===== config.mk =====
export PLATFORM = asap7
export DESIGN_NAME = bus_dtack_ctrl_flat
export DESIGN_NICKNAME = d
export VERILOG_FILES = /design/src/rtl/bus_dtack_ctrl_if.sv /design/src/rtl/bus_dtack_ctrl.sv /design/src/flat_wrapper.sv
export SDC_FILE = /design/constraint.sdc
export NUM_CORES = 1
export LEC_CHECK = 0
export BUFFER_PORTS_ARGS = -buffer_cell BUFx2_ASAP7_75t_R
export CAP_MARGIN = 10
export CELL_PAD_IN_SITES_DETAIL_PLACEMENT = 0
export CELL_PAD_IN_SITES_GLOBAL_PLACEMENT = 1
export CORE_MARGIN = 1.5
export CORE_UTILIZATION = 49
export CORNER = TC
export CTS_BUF_LIST = BUFx8_ASAP7_75t_R
export DETAILED_ROUTE_END_ITERATION = 6
export PLACE_DENSITY_LB_ADDON = 0.1
export SLEW_MARGIN = 20
export SYNTH_ARGS = -nofsm -noshare
export SYNTH_HDL_FRONTEND = slang
export SYNTH_SLANG_ARGS = --single-unit

===== constraint.sdc =====
# times in ps, capacitances in fF
create_clock -name clk -period 270 [get_ports clk]
set_input_delay 13.5 -clock clk [delete_from_list [all_inputs] [get_ports clk]]
set_output_delay 13.5 -clock clk [all_outputs]
set_load 5 [all_outputs]

===== src/rtl/bus_dtack_ctrl_if.sv =====
// Bus-side handshake bundle for bus_dtack_ctrl.
// slave  : the DTACK controller (consumes CS/RW/ack, drives DTACK and strobes)
// master : the environment (registered SB_IO pins and xosera_main ack)
interface bus_dtack_ctrl_if;
    logic bus_cs_n_i;     // registered chip select, active low
    logic bus_rd_nwr_i;   // registered R/W: 1 = read, 0 = write
    logic bus_ack_i;      // read data valid strobe from xosera_main
    logic bus_dtack_n_o;  // DTACK to pin, active low
    logic dout_le_o;      // 1-clk clock enable for the bus data-out register
    logic busy_o;         // controller not idle
    logic abort_o;        // 1-clk pulse: CS released before DTACK
    logic timeout_o;      // 1-clk pulse: read forced by timeout

    modport slave (
        input  bus_cs_n_i, bus_rd_nwr_i, bus_ack_i,
        output bus_dtack_n_o, dout_le_o, busy_o, abort_o, timeout_o
    );

    modport master (
        output bus_cs_n_i, bus_rd_nwr_i, bus_ack_i,
        input  bus_dtack_n_o, dout_le_o, busy_o, abort_o, timeout_o
    );
endinterface


===== src/rtl/bus_dtack_ctrl.sv =====
// m68k DTACK generator between the registered bus pins and bus_dtack_n.
// Writes assert DTACK after a fixed settle delay; reads wait for bus_ack,
// pulse the data-out latch enable, then assert DTACK. DTACK is released
// when CS deasserts, followed by a minimum release gap (HOLD).
// Optional feature: define DTACK_TIMEOUT_EN to force DTACK on reads that
// see no bus_ack within TIMEOUT_CYC clocks (otherwise reads wait forever).
module bus_dtack_ctrl #(
    parameter int WR_DELAY    = 2,
    parameter int RELEASE_CYC = 2,
    parameter int TIMEOUT_CYC = 255,
    parameter int CNT_W       = 8
) (
    input  logic            clk,
    input  logic            reset_i,
    bus_dtack_ctrl_if.slave bus
);

    typedef enum logic [2:0] {
        IDLE,
        WR_WAIT,
        RD_WAIT,
        RD_LATCH,
        ACK,
        HOLD
    } state_t;

    localparam logic [CNT_W-1:0] WR_LOAD  = (WR_DELAY > 0) ? CNT_W'(WR_DELAY - 1) : '0;
    localparam logic [CNT_W-1:0] REL_LOAD = CNT_W'(RELEASE_CYC - 1);
`ifdef DTACK_TIMEOUT_EN
    localparam logic [CNT_W-1:0] TO_LIMIT = CNT_W'(TIMEOUT_CYC);
`endif

    // Reject parameter sets the shared counter cannot represent.
    generate
        if (RELEASE_CYC < 1 || WR_DELAY < 0 || WR_DELAY >= (1 << CNT_W) ||
            RELEASE_CYC >= (1 << CNT_W) || TIMEOUT_CYC >= (1 << CNT_W)) begin : g_bad_params
            $error("bus_dtack_ctrl: parameters out of range for CNT_W");
        end
    endgenerate

    state_t           state_q, state_d;
    logic [CNT_W-1:0] cnt_q, cnt_d;
    logic             cs_s;
    logic             rd_l_q, rd_l_d;
    logic             dtack_n_q, dtack_n_d;
    logic             dout_le_q, dout_le_d;
    logic             busy_q, busy_d;
    logic             abort_q, abort_d;
    logic             timeout_q, timeout_d;

    // Single-flop resample of CS; every decision below uses cs_s.
    // NOTE: async reset in the sensitivity list so no pulse survives a reset in any state.
    always_ff @(posedge clk or posedge reset_i) begin
        if (reset_i) cs_s <= 1'b1;
        else         cs_s <= bus.bus_cs_n_i;
    end

    // State, counter and registered outputs.
    // NOTE: sequential state uses non-blocking assignments so all flops update together.
    always_ff @(posedge clk or posedge reset_i) begin
        if (reset_i) begin
            state_q   <= IDLE;
            cnt_q     <= '0;
            rd_l_q    <= 1'b0;
            dtack_n_q <= 1'b1;
            dout_le_q <= 1'b0;
            busy_q    <= 1'b0;
            abort_q   <= 1'b0;
            timeout_q <= 1'b0;
        end else begin
            state_q   <= state_d;
            cnt_q     <= cnt_d;
            rd_l_q    <= rd_l_d;
            dtack_n_q <= dtack_n_d;
            dout_le_q <= dout_le_d;
            busy_q    <= busy_d;
            abort_q   <= abort_d;
            timeout_q <= timeout_d;
        end
    end

    // Next-state and next-output decode.
    // NOTE: every variable gets a default first so no path leaves it unassigned (no latches).
    always_comb begin
        state_d   = state_q;
        cnt_d     = cnt_q;
        rd_l_d    = rd_l_q;
        dtack_n_d = dtack_n_q;
        dout_le_d = 1'b0;
        abort_d   = 1'b0;
        timeout_d = 1'b0;

        unique case (state_q)
            IDLE: begin
                // Level-sensitive: a CS that fell during HOLD is served here.
                if (!cs_s) begin
                    rd_l_d = bus.bus_rd_nwr_i;
                    if (bus.bus_rd_nwr_i) begin
                        state_d = RD_WAIT;
                        cnt_d   = '0;
                    end else if (WR_DELAY == 0) begin
                        state_d   = ACK;
                        dtack_n_d = 1'b0;
                    end else begin
                        state_d = WR_WAIT;
                        cnt_d   = WR_LOAD;
                    end
                end
            end

            WR_WAIT: begin
                if (cs_s) begin
                    state_d = HOLD;
                    cnt_d   = REL_LOAD;
                    abort_d = 1'b1;
                end else if (cnt_q == '0) begin
                    state_d   = ACK;
                    dtack_n_d = 1'b0;
                end else begin
                    cnt_d = cnt_q - 1'b1;
                end
            end

            RD_WAIT: begin
                // Abort has priority over a coincident ack.
                if (cs_s) begin
                    state_d = HOLD;
                    cnt_d   = REL_LOAD;
                    abort_d = 1'b1;
                end else if (bus.bus_ack_i && rd_l_q) begin
                    state_d   = RD_LATCH;
                    dout_le_d = 1'b1;
                end
`ifdef DTACK_TIMEOUT_EN
                else if (cnt_q >= TO_LIMIT) begin
                    state_d   = ACK;
                    dtack_n_d = 1'b0;
                    timeout_d = 1'b1;
                end else if (cnt_q != '1) begin
                    cnt_d = cnt_q + 1'b1;
                end
`endif
            end

            RD_LATCH: begin
                // Data was captured on the previous edge; DTACK follows it.
                state_d   = ACK;
                dtack_n_d = 1'b0;
            end

            ACK: begin
                if (cs_s) begin
                    state_d   = HOLD;
                    dtack_n_d = 1'b1;
                    cnt_d     = REL_LOAD;
                end
            end

            HOLD: begin
                if (cnt_q == '0) state_d = IDLE;
                else             cnt_d   = cnt_q - 1'b1;
            end

            default: begin
                state_d   = IDLE;
                dtack_n_d = 1'b1;
            end
        endcase

        busy_d = (state_d != IDLE);
    end

    assign bus.bus_dtack_n_o = dtack_n_q;
    assign bus.dout_le_o     = dout_le_q;
    assign bus.busy_o        = busy_q;
    assign bus.abort_o       = abort_q;
    assign bus.timeout_o     = timeout_q;

endmodule


===== src/flat_wrapper.sv =====
// flat-port wrapper written by rule: the top's interface ports become plain ports
module bus_dtack_ctrl_flat 
#(
    parameter int WR_DELAY    = 2,
    parameter int RELEASE_CYC = 2,
    parameter int TIMEOUT_CYC = 255,
    parameter int CNT_W       = 8
)
  (clk, reset_i, bus_bus_cs_n_i, bus_bus_rd_nwr_i, bus_bus_ack_i, bus_bus_dtack_n_o, bus_dout_le_o, bus_busy_o, bus_abort_o, bus_timeout_o);
  bus_dtack_ctrl_if bus_i ();
  input  logic clk;
  input  logic reset_i;
  input wire logic [$bits(bus_i.bus_cs_n_i)-1:0] bus_bus_cs_n_i;
  input wire logic [$bits(bus_i.bus_rd_nwr_i)-1:0] bus_bus_rd_nwr_i;
  input wire logic [$bits(bus_i.bus_ack_i)-1:0] bus_bus_ack_i;
  output wire logic [$bits(bus_i.bus_dtack_n_o)-1:0] bus_bus_dtack_n_o;
  output wire logic [$bits(bus_i.dout_le_o)-1:0] bus_dout_le_o;
  output wire logic [$bits(bus_i.busy_o)-1:0] bus_busy_o;
  output wire logic [$bits(bus_i.abort_o)-1:0] bus_abort_o;
  output wire logic [$bits(bus_i.timeout_o)-1:0] bus_timeout_o;
  assign bus_i.bus_cs_n_i = bus_bus_cs_n_i;
  assign bus_i.bus_rd_nwr_i = bus_bus_rd_nwr_i;
  assign bus_i.bus_ack_i = bus_bus_ack_i;
  assign bus_bus_dtack_n_o = bus_i.bus_dtack_n_o;
  assign bus_dout_le_o = bus_i.dout_le_o;
  assign bus_busy_o = bus_i.busy_o;
  assign bus_abort_o = bus_i.abort_o;
  assign bus_timeout_o = bus_i.timeout_o;
  bus_dtack_ctrl #(.WR_DELAY(WR_DELAY), .RELEASE_CYC(RELEASE_CYC), .TIMEOUT_CYC(TIMEOUT_CYC), .CNT_W(CNT_W)) u_core (.clk(clk), .reset_i(reset_i), .bus(bus_i));
endmodule

Word level (Yosys, flattened, before mapping):

Index checks and enable logic that the tools add are counted.

* bits in registers: 17
* bits of input ports: 5
* output and inout bits: 5
* word-level logic and storage cells: 56

* $add $sub $neg: 1
* equal/unequal tests: 10
* mux-type cells: 24
* bitwise logic cells: 2
* reductions and logical operators: 11

Operator list (count)
* 8-bit 2-to-1 mux: 4
* 8-bit one-hot mux with 4 select lines: 1
* 3-bit 2-to-1 mux: 7
* 3-bit one-hot mux with 6 select lines: 1
* 1-bit 2-to-1 mux: 9
* 8-bit zero test: 1
* 8-bit by 1-bit subtractor with 8-bit output (second input constant): 1
* 3-bit by 2-bit equality test with 1-bit output (second input constant): 2
* 3-bit equality test (second input constant): 2
* 2-bit by 1-bit != test with 1-bit output (second input constant): 3
* 2-bit != test (second input constant): 2
* 1-bit one-hot mux with 4 select lines: 1
* 4-bit AND reduction: 1
* 4-bit nonzero test: 1
* 2-bit OR reduction: 2
* 3-bit by 1-bit equality test with 1-bit output (second input constant): 1
* 3-bit zero test: 1
* 3-bit AND reduction: 1
* 3-bit nonzero test: 1
* 3-bit OR reduction: 1
* 2-bit 2-to-1 mux: 1
* 1-bit inverter: 2
* 2-bit AND reduction: 1
* 1-bit logical AND: 1

Logic depth before layout (Yosys ltp):

Gate-level depths: netlist (run 1).

* depth in word-level cells: 5
* gate-level depth with buffers: 5
* gate-level depth less buffers: 4

Worst setup path before layout (run 1):

OpenSTA, ideal clock, no wires.

* path kind: reg-to-reg
* start: register u_core.cnt_q[5]
* end: register u_core.cnt_q[1]
* setup time: 8.8 ps
* arrival: 234.2 ps
* required time: 261.2 ps
* slack: 27.0 ps
* cell stages (with the launch flop): 6
* path buffers: 1
* clock period less this slack: 243.0 ps
* cell sequence: DFFASRHQNx1 > BUFx6f > AND4x2 > AOI211x1 > OA211x2 > AO21x2

* longest elaborated chain between the ends: 4

RTL lines
* start, declared: line bus_dtack_ctrl.sv:42 `logic [CNT_W-1:0] cnt_q, cnt_d;`
* start signal, assigned: line bus_dtack_ctrl.sv:72 `cnt_q <= cnt_d;`
* 8-bit zero test (*): line bus_dtack_ctrl.sv:116, bus_dtack_ctrl.sv:160
* 8-bit 2-to-1 mux (*)
* 8-bit 2-to-1 mux
* 8-bit one-hot mux with 4 select lines (*)

Mark *: on every way between the ends. The rest lies on a longest branch, timed or not.
A chain may end at the register's enable or synchronous reset.

Worst setup path after layout (run 1):

* start: register u_core.cnt_q[3]
* end: register u_core.cnt_q[1]

The elaborated chain is that of the path after synthesis.

==> metrics.cfg, run 1 <==
[clock_network]
clock_latency_ps=44
ctsResizeCount=0
clk_pin_slew_worst_paths_ps=14
clk_path_buf_depth=2
cts_tree=done
cts-root-buf=BUFx8
cts_setup_buffers=0
cts_htree_levels=1
clock-sinks=17
cts_buffers=3

[cells_and_area]
fin_cells=192
syn2layout_area_growth_pct=26.04
finish.net_count=158
diodes=0
drive_gt1_share_pct=38.82
finish.utilization_pct=64.07
fillers=177
final_cell_area_um2=19.06

[timing]
finalHoldViolations=3
drv_slew=0
post-route-period-util_pct=90.72
tns_ps=0
timing.final.crit_period_ps=245.0
fmax_mhz=4082
fin_skew_ps=1.492
relSlewSlack_pct=71.31
setup_viol=0
rsz0062_at_grt=no
whs_ps=-0.1699
worst_pin_slew_ps=91.81

[routing]
drt_iter0_markers=28
routed_wl_um=262
avgViaCountPerCell=5.557
post_drt_wl_per_cell_um=1.365
postRouteAntennaNets=0
drcViolationCount=0
dr.pass1.iters=2
via_count=1067

[flow_run]
drv_cap=0

[die]
die_w_um=8.554
io_pins=10
die_y_um=8.554
core_area_um2=29.74
fp-row-count=20
die_area_um2=73.17
start_util_pct=50.83

[logic_synthesis]
syn_inst=112
synthSimpleGateAreaFrac_pct=21.60
synth-xor-area-share_pct=2.122
synth_comb_area_leader=compound AO/OA/AOI/OAI gates
synth_top_cells_by_count=18 x INVx1, 17 x DFFASRHQNx1, 11 x AND3x1
yosys_warnings=1
yosysSeqAreaShare_pct=42.62
synth_most_common_cell=INVx1
syn_area_um2=15.12
synth_compound_area_share_pct=23.14
yosys.area_share.adder_pct=0.8679
avgSynthCellArea_um2=0.1350
ys_async_sr_fraction_pct=100.0
synth_cell_type_count=26
synth_ff_type=DFFASRHQNx1
yosysTopAreaCellShare_pct=42.62
ys_ff_latch=17
ys_top_cells_by_area=DFFASRHQNx1 43%, AND3x1 6.4%, OA21x2 5.4%
synth_top_area_cell=DFFASRHQNx1

[power_and_ir_drop]
pwr_density_cell_mw_per_mm2=23350
clock_power_share_pct=14.1
switching_share_pct=37.80
internal-power_mw=0.2768
p_leak_nw=13.30
p_sw_mw=0.1682
max-vdd-ir-drop_v=0.01138
p_total_mw=0.4450
seqPwrFrac_pct=27.1
combPwrFrac_pct=58.9

[placed_design]
hpwl_um=208.4
post_dp_cell_area_um2=18.12
placed_cells=183
gp_congestion=0.4618
port_buffers=8

[worst_setup_path]
path_class=flop to flop
crit_buf_inv=0
cp-end-kind=flop
crit_chain=AND4x2, AOI211x1, OA211x2, AO21x2
cpMaxStageDelayCell=DFFASRHQNx1
arrival_ps=284
cp_max_fo=9
cp_top_family=compound AO/OA/AOI/OAI gates
worstPathRequired_ps=309
slowest_delay_ps=59
cp-start-kind=flop

[global_routing]
overflow=0
grt_pass1_vias=1013
grt_pass1_wl_um=440
track_usage_pct=4.455
grt_start_max_net_pins=14

[status]
status=complete, but fails checks
violations=hold timing

[min_path]
hold_class=input pin to asynchronous set/reset pin

[final cells by class]
cell class,instances,area (µm²),share of cell area [%]
flip-flops and latches,17,6.444,33.82
well taps,40,1.166,6.121
inverters,18,0.7873,4.132
clock inverters,1,0.04374,0.2295
multi-input cells,69,7.217,37.87
tie cells,18,0.7873,4.132
repair buffers,26,2.085,10.94
clock buffers,3,0.5249,2.754
[logic make-up after synthesis]
group / count (synthesis)
AND/OR/NAND/NOR: 36
AO/OA/AOI/OAI: 30
buffers and inverters: 24
flip-flops: 17
XOR/XNOR: 2
other: 2
adder cells (fa/ha/maj): 1
[placed cells by master, fill, tap and decap left out, drive strengths merged]
master / synthesis / routed
BUF: 6 / 29
AND2: 7 / 7
AO21: 8 / 8
NAND2: 5 / 5
AND4: 2 / 2
OA21: 8 / 8
OR5: 1 / 1
MAJ: 1 / 1
OA211: 6 / 6
AND3: 11 / 11
AOI211: 1 / 1
NOR2: 6 / 6
INV: 18 / 19
AO221: 1 / 1
AO32: 2 / 2
TIELO: 1 / 1
XNOR2: 2 / 2
DFFASRHQN: 17 / 17
OR3: 3 / 3
AND5: 1 / 1
AOI221: 2 / 2
AOI22: 1 / 1
AOI21: 1 / 1
TIEHI: 1 / 17
[metrics by stage]
step | setup slack (ps) | hold slack, ps
finish | 25.04 | -0.1699
detailed placement | 25.51 | 19.00
global route | 18.19 | 2.783
global placement | 28.82 | 19.03
CTS | 26.34 | 0.09198
floorplan | 27.03 | 3.124
[worst min-delay path, cell delays in order]
cell and delay (ps):
BUFx2 15, BUFx2 17, INVx1 29
[per-layer routing]
layer | wire (µm) | track usage [%] | vias up
M7 | 0 | 0 | -
M6 | 0 | 0 | 0
M5 | 7 | 1.484 | 0
M4 | 17 | 1.406 | 5
M3 | 129 | 8.735 | 46
M2 | 109 | 10.05 | 572
M1 | - | - | 444
[power groups by stage]
stage | logic (mW) | clock network (mW) | registers (mW)
2_1_floorplan | 0.216 | 0 | 0.123
3_3_place_gp | 0.258 | 0 | 0.121
3_5_place_dp | 0.261 | 0 | 0.122
4_1_cts | 0.262 | 0.0632 | 0.121
5_1_grt | 0.274 | 0.0652 | 0.122
6_report | 0.262 | 0.0625 | 0.120
[state kept, by name, summed over array words and instances (netlist names)]
name / flops
u_core.state_q: 3
u_core.bus.dout_le_o: 1
u_core.rd_l_q: 1
u_core.bus.busy_o: 1
u_core.cnt_q: 8
u_core.cs_s: 1
u_core.bus.bus_dtack_n_o: 1
u_core.bus.abort_o: 1
[path summary, 6_finish.rpt]
kind,startpoint,to,slack [ps],depth (start not counted)
hold / removal,reset_i,u_core.state_q[1],-0.2,3
hold reg to reg,u_core.cnt_q[7],u_core.cnt_q[7],69,2
max in group asynchronous,reset_i,u_core.rd_l_q,208,4
setup reg to reg,u_core.cnt_q[3],u_core.cnt_q[1],25,4
min in group clk,bus_bus_ack_i,u_core.bus.dout_le_o,5,3
setup / recovery,u_core.cnt_q[3],u_core.cnt_q[1],25,4
[repair_timing]
action | in CTS | in global routing
endpoints found under the setup margin | 0 | 0
hold endpoints to repair | 10 | 0
hold buffers | 5 | 0
No activity file was read; power rests on OpenSTA's default activity.
==> inputs of run 2 (changes only) <==
--- a/config.mk
+++ b/config.mk
@@ -9,7 +9,7 @@
 export CAP_MARGIN = 10
 export CELL_PAD_IN_SITES_DETAIL_PLACEMENT = 0
 export CELL_PAD_IN_SITES_GLOBAL_PLACEMENT = 1
-export CORE_MARGIN = 1.5
+export CORE_MARGIN = 1
 export CORE_UTILIZATION = 49
 export CORNER = TC
 export CTS_BUF_LIST = BUFx8_ASAP7_75t_R
==> run 2 against run 1 <==
Net effect: the run now ends clean; combinational power decreased by 2%; routed wire length decreased by 3.8%; final cell count decreased by 0.52%.
==> metrics.cfg, run 2 (synthesized netlist as in run 1, its figures left out) <==
[routing]
via_count=1116  ; +4.6%
dr.pass1.iters=4  ; +2
drt_iter0_markers=39  ; +39%
wl_m4_um=27  ; +59%
postRouteAntennaNets=0  ; unchanged
avgViaCountPerCell=5.843  ; +5.1%
drcViolationCount=0  ; unchanged
routed_wl_um=252  ; -3.8%
post_drt_wl_per_cell_um=1.319  ; -3.3%
wl_m3_um=122  ; -5.4%
wl_m2_um=99  ; -9.2%

[worst_setup_path]
r2r_slack_ps=17  ; -8 ps
r2r_start=u_core.cnt_q[4]
cp_max_fo=9  ; unchanged
worstPathRequired_ps=309  ; about the same
crit_buf_inv=0  ; unchanged
crit_start=u_core.cnt_q[4]
arrival_ps=292  ; +9 ps
cp_num_cells=4  ; unchanged
reg2reg_depth=4  ; unchanged
r2r-end=u_core.cnt_q[5]
crit_end=u_core.cnt_q[5]
crit_chain=AND4x2, AOI211x1, OA211x2, AO21x2
slowest_delay_ps=69  ; +10 ps
path_class=flop to flop
cp-end-kind=flop
cp-start-kind=flop
cpMaxStageDelayCell=DFFASRHQNx1
cp_top_family=compound AO/OA/AOI/OAI gates

[placed_design]
port_buffers=8  ; unchanged
post_dp_cell_area_um2=18.01  ; -0.64%
hpwl_um=191.3  ; -8.2%
pre_cts_slack_ps=17.89  ; -7.622 ps
placed_cells=181  ; -1.1%
gp_congestion=0.4727  ; +2.4%

[global_routing]
grt_start_max_net_pins=12  ; -2
use_m3_pct=10.53  ; +1.8 points
use_m4_pct=1.653  ; +0.25 points
overflow=0  ; unchanged
grt_pass1_wl_um=430  ; -2.3%
track_usage_pct=5.774  ; +1.3 points
m2_usage_pct=14.62  ; +4.6 points
busiest_layer=M2
grt_pass1_vias=1004  ; -0.89%

[timing]
fin_skew_ps=1.456  ; -0.03557 ps
finalHoldViolations=0  ; -3
rsz0062_at_grt=no
fin_ws_ps=17.17  ; -7.878 ps
relSlewSlack_pct=70.30  ; -1.0 points
whs_ps=3.388  ; +3.558 ps
tns_ps=0  ; unchanged
setup_viol=0  ; unchanged
worst_pin_slew_ps=95.03  ; +3.217 ps
fmax_mhz=3955  ; -3.1%
post-route-period-util_pct=93.64  ; +2.9 points
timing.final.crit_period_ps=252.8  ; +7.878 ps
drv_slew=0  ; unchanged

[cells_and_area]
syn2layout_area_growth_pct=25.85
largest_reg_flops=8  ; unchanged
final_cell_mix=18 x INVx1, 17 x DFFASRHQNx1, 17 x TIEHIx1, 14 x BUFx2, 11 x AND3x1
diodes=0  ; unchanged
drive_gt1_share_pct=39.07  ; +0.26 points
final_cell_area_um2=19.03  ; -0.15%
layout_commonest_cell=INVx1
fillers=177  ; unchanged
top_register=u_core.cnt_q
reg.largest.list=u_core.cnt_q (8), u_core.state_q (3)
fin_cells=191  ; -0.52%
finish.net_count=157  ; -0.63%

[die]
die_w_um=7.554  ; -12%
core_area_um2=29.74  ; unchanged
die_area_um2=57.06  ; -22%
io_pins=10  ; unchanged
start_util_pct=50.83  ; unchanged
die_y_um=7.554  ; -12%
fp-row-count=20  ; unchanged

[power_and_ir_drop]
clock_power_share_pct=14.4  ; +0.3 points
pwr_density_cell_mw_per_mm2=23340  ; about the same
switching_share_pct=37.89  ; +0.089 points
max-vdd-ir-drop_v=0.01287  ; +13%
p_sw_mw=0.1683  ; about the same
combPwrFrac_pct=57.8  ; -1.1 points
internal-power_mw=0.2758  ; -0.34%
p_leak_nw=13.27  ; -0.20%
seqPwrFrac_pct=27.9  ; +0.8 points

[clock_network]
clk_path_buf_depth=2  ; unchanged
cts_setup_buffers=0  ; unchanged
clock_latency_ps=44  ; about the same
clock-sinks=17  ; unchanged
cts-root-buf=BUFx8
cts_htree_levels=1  ; unchanged
cts_tree=done
cts_buffers=3  ; unchanged
clk_pin_slew_worst_paths_ps=14  ; about the same

[min_path]
whs_path_depth=3
hold_class=input pin to flop

[status]
status=completed

[flow_run]
drv_cap=0  ; unchanged

-- run 2: worst register-to-register path: stages, from the launching register on --
cell and delay (ps):
DFFASRHQNx1 69, AND4x2 49, AOI211x1 47, OA211x2 59, AO21x2 26
-- run 2: how the worst min path moves through the flow --
stage                                      end  slack, ps           start
after global placement             u_core.cs_s         19  bus_bus_cs_n_i
final                     u_core.bus.dout_le_o          3   bus_bus_ack_i
after CTS                 u_core.bus.dout_le_o          2   bus_bus_ack_i
after global routing      u_core.bus.dout_le_o          3   bus_bus_ack_i
after floorplan                    u_core.cs_s          3  bus_bus_cs_n_i
after detailed placement           u_core.cs_s         19  bus_bus_cs_n_i
-- run 2: final cells by class --
type	instances	area (µm²)	area share, %
repair buffers	25	2.041	10.73
clock buffers	3	0.5249	2.759
tie cells	18	0.7873	4.138
multi-input cells	69	7.217	37.93
clock inverters	1	0.05832	0.3065
flip-flops and latches	17	6.444	33.87
well taps	40	1.166	6.130
inverters	18	0.7873	4.138
-- run 2: per-stage QoR --
| step | util, % | total power, mW |
|---|---|---|
| 5_1_grt | 63.97 | 0.4620 |
| 2_1_floorplan | - | 0.3389 |
| 4_1_cts | 63.97 | 0.4460 |
| 3_5_place_dp | 60.54 | 0.3799 |
| 6_report | 63.97 | 0.4441 |
| 3_3_place_gp | 60.54 | 0.3786 |
-- run 2: layer usage --
metal / vias up / share of wire [%]
M3: 68 / 48
M1: 442 / -
M5: 0 / 1.2
M2: 601 / 39
M4: 5 / 11
M6: 0 / 0
M7: - / 0
-- run 2: timing repair --
item | in CTS | in global routing
hold buffers | 6 | 0
endpoints found under the hold margin | 11 | 0
setup endpoints to repair | 0 | 0
gates resized for setup | 0 | 0
-- run 2: power by group through the flow --
stage	logic, mW	registers, mW	clock network (mW)
final	0.257	0.124	0.0638
after global routing	0.269	0.126	0.0671
after detailed placement	0.254	0.126	0
after floorplan	0.216	0.123	0
after global placement	0.253	0.125	0
after CTS	0.257	0.124	0.0651
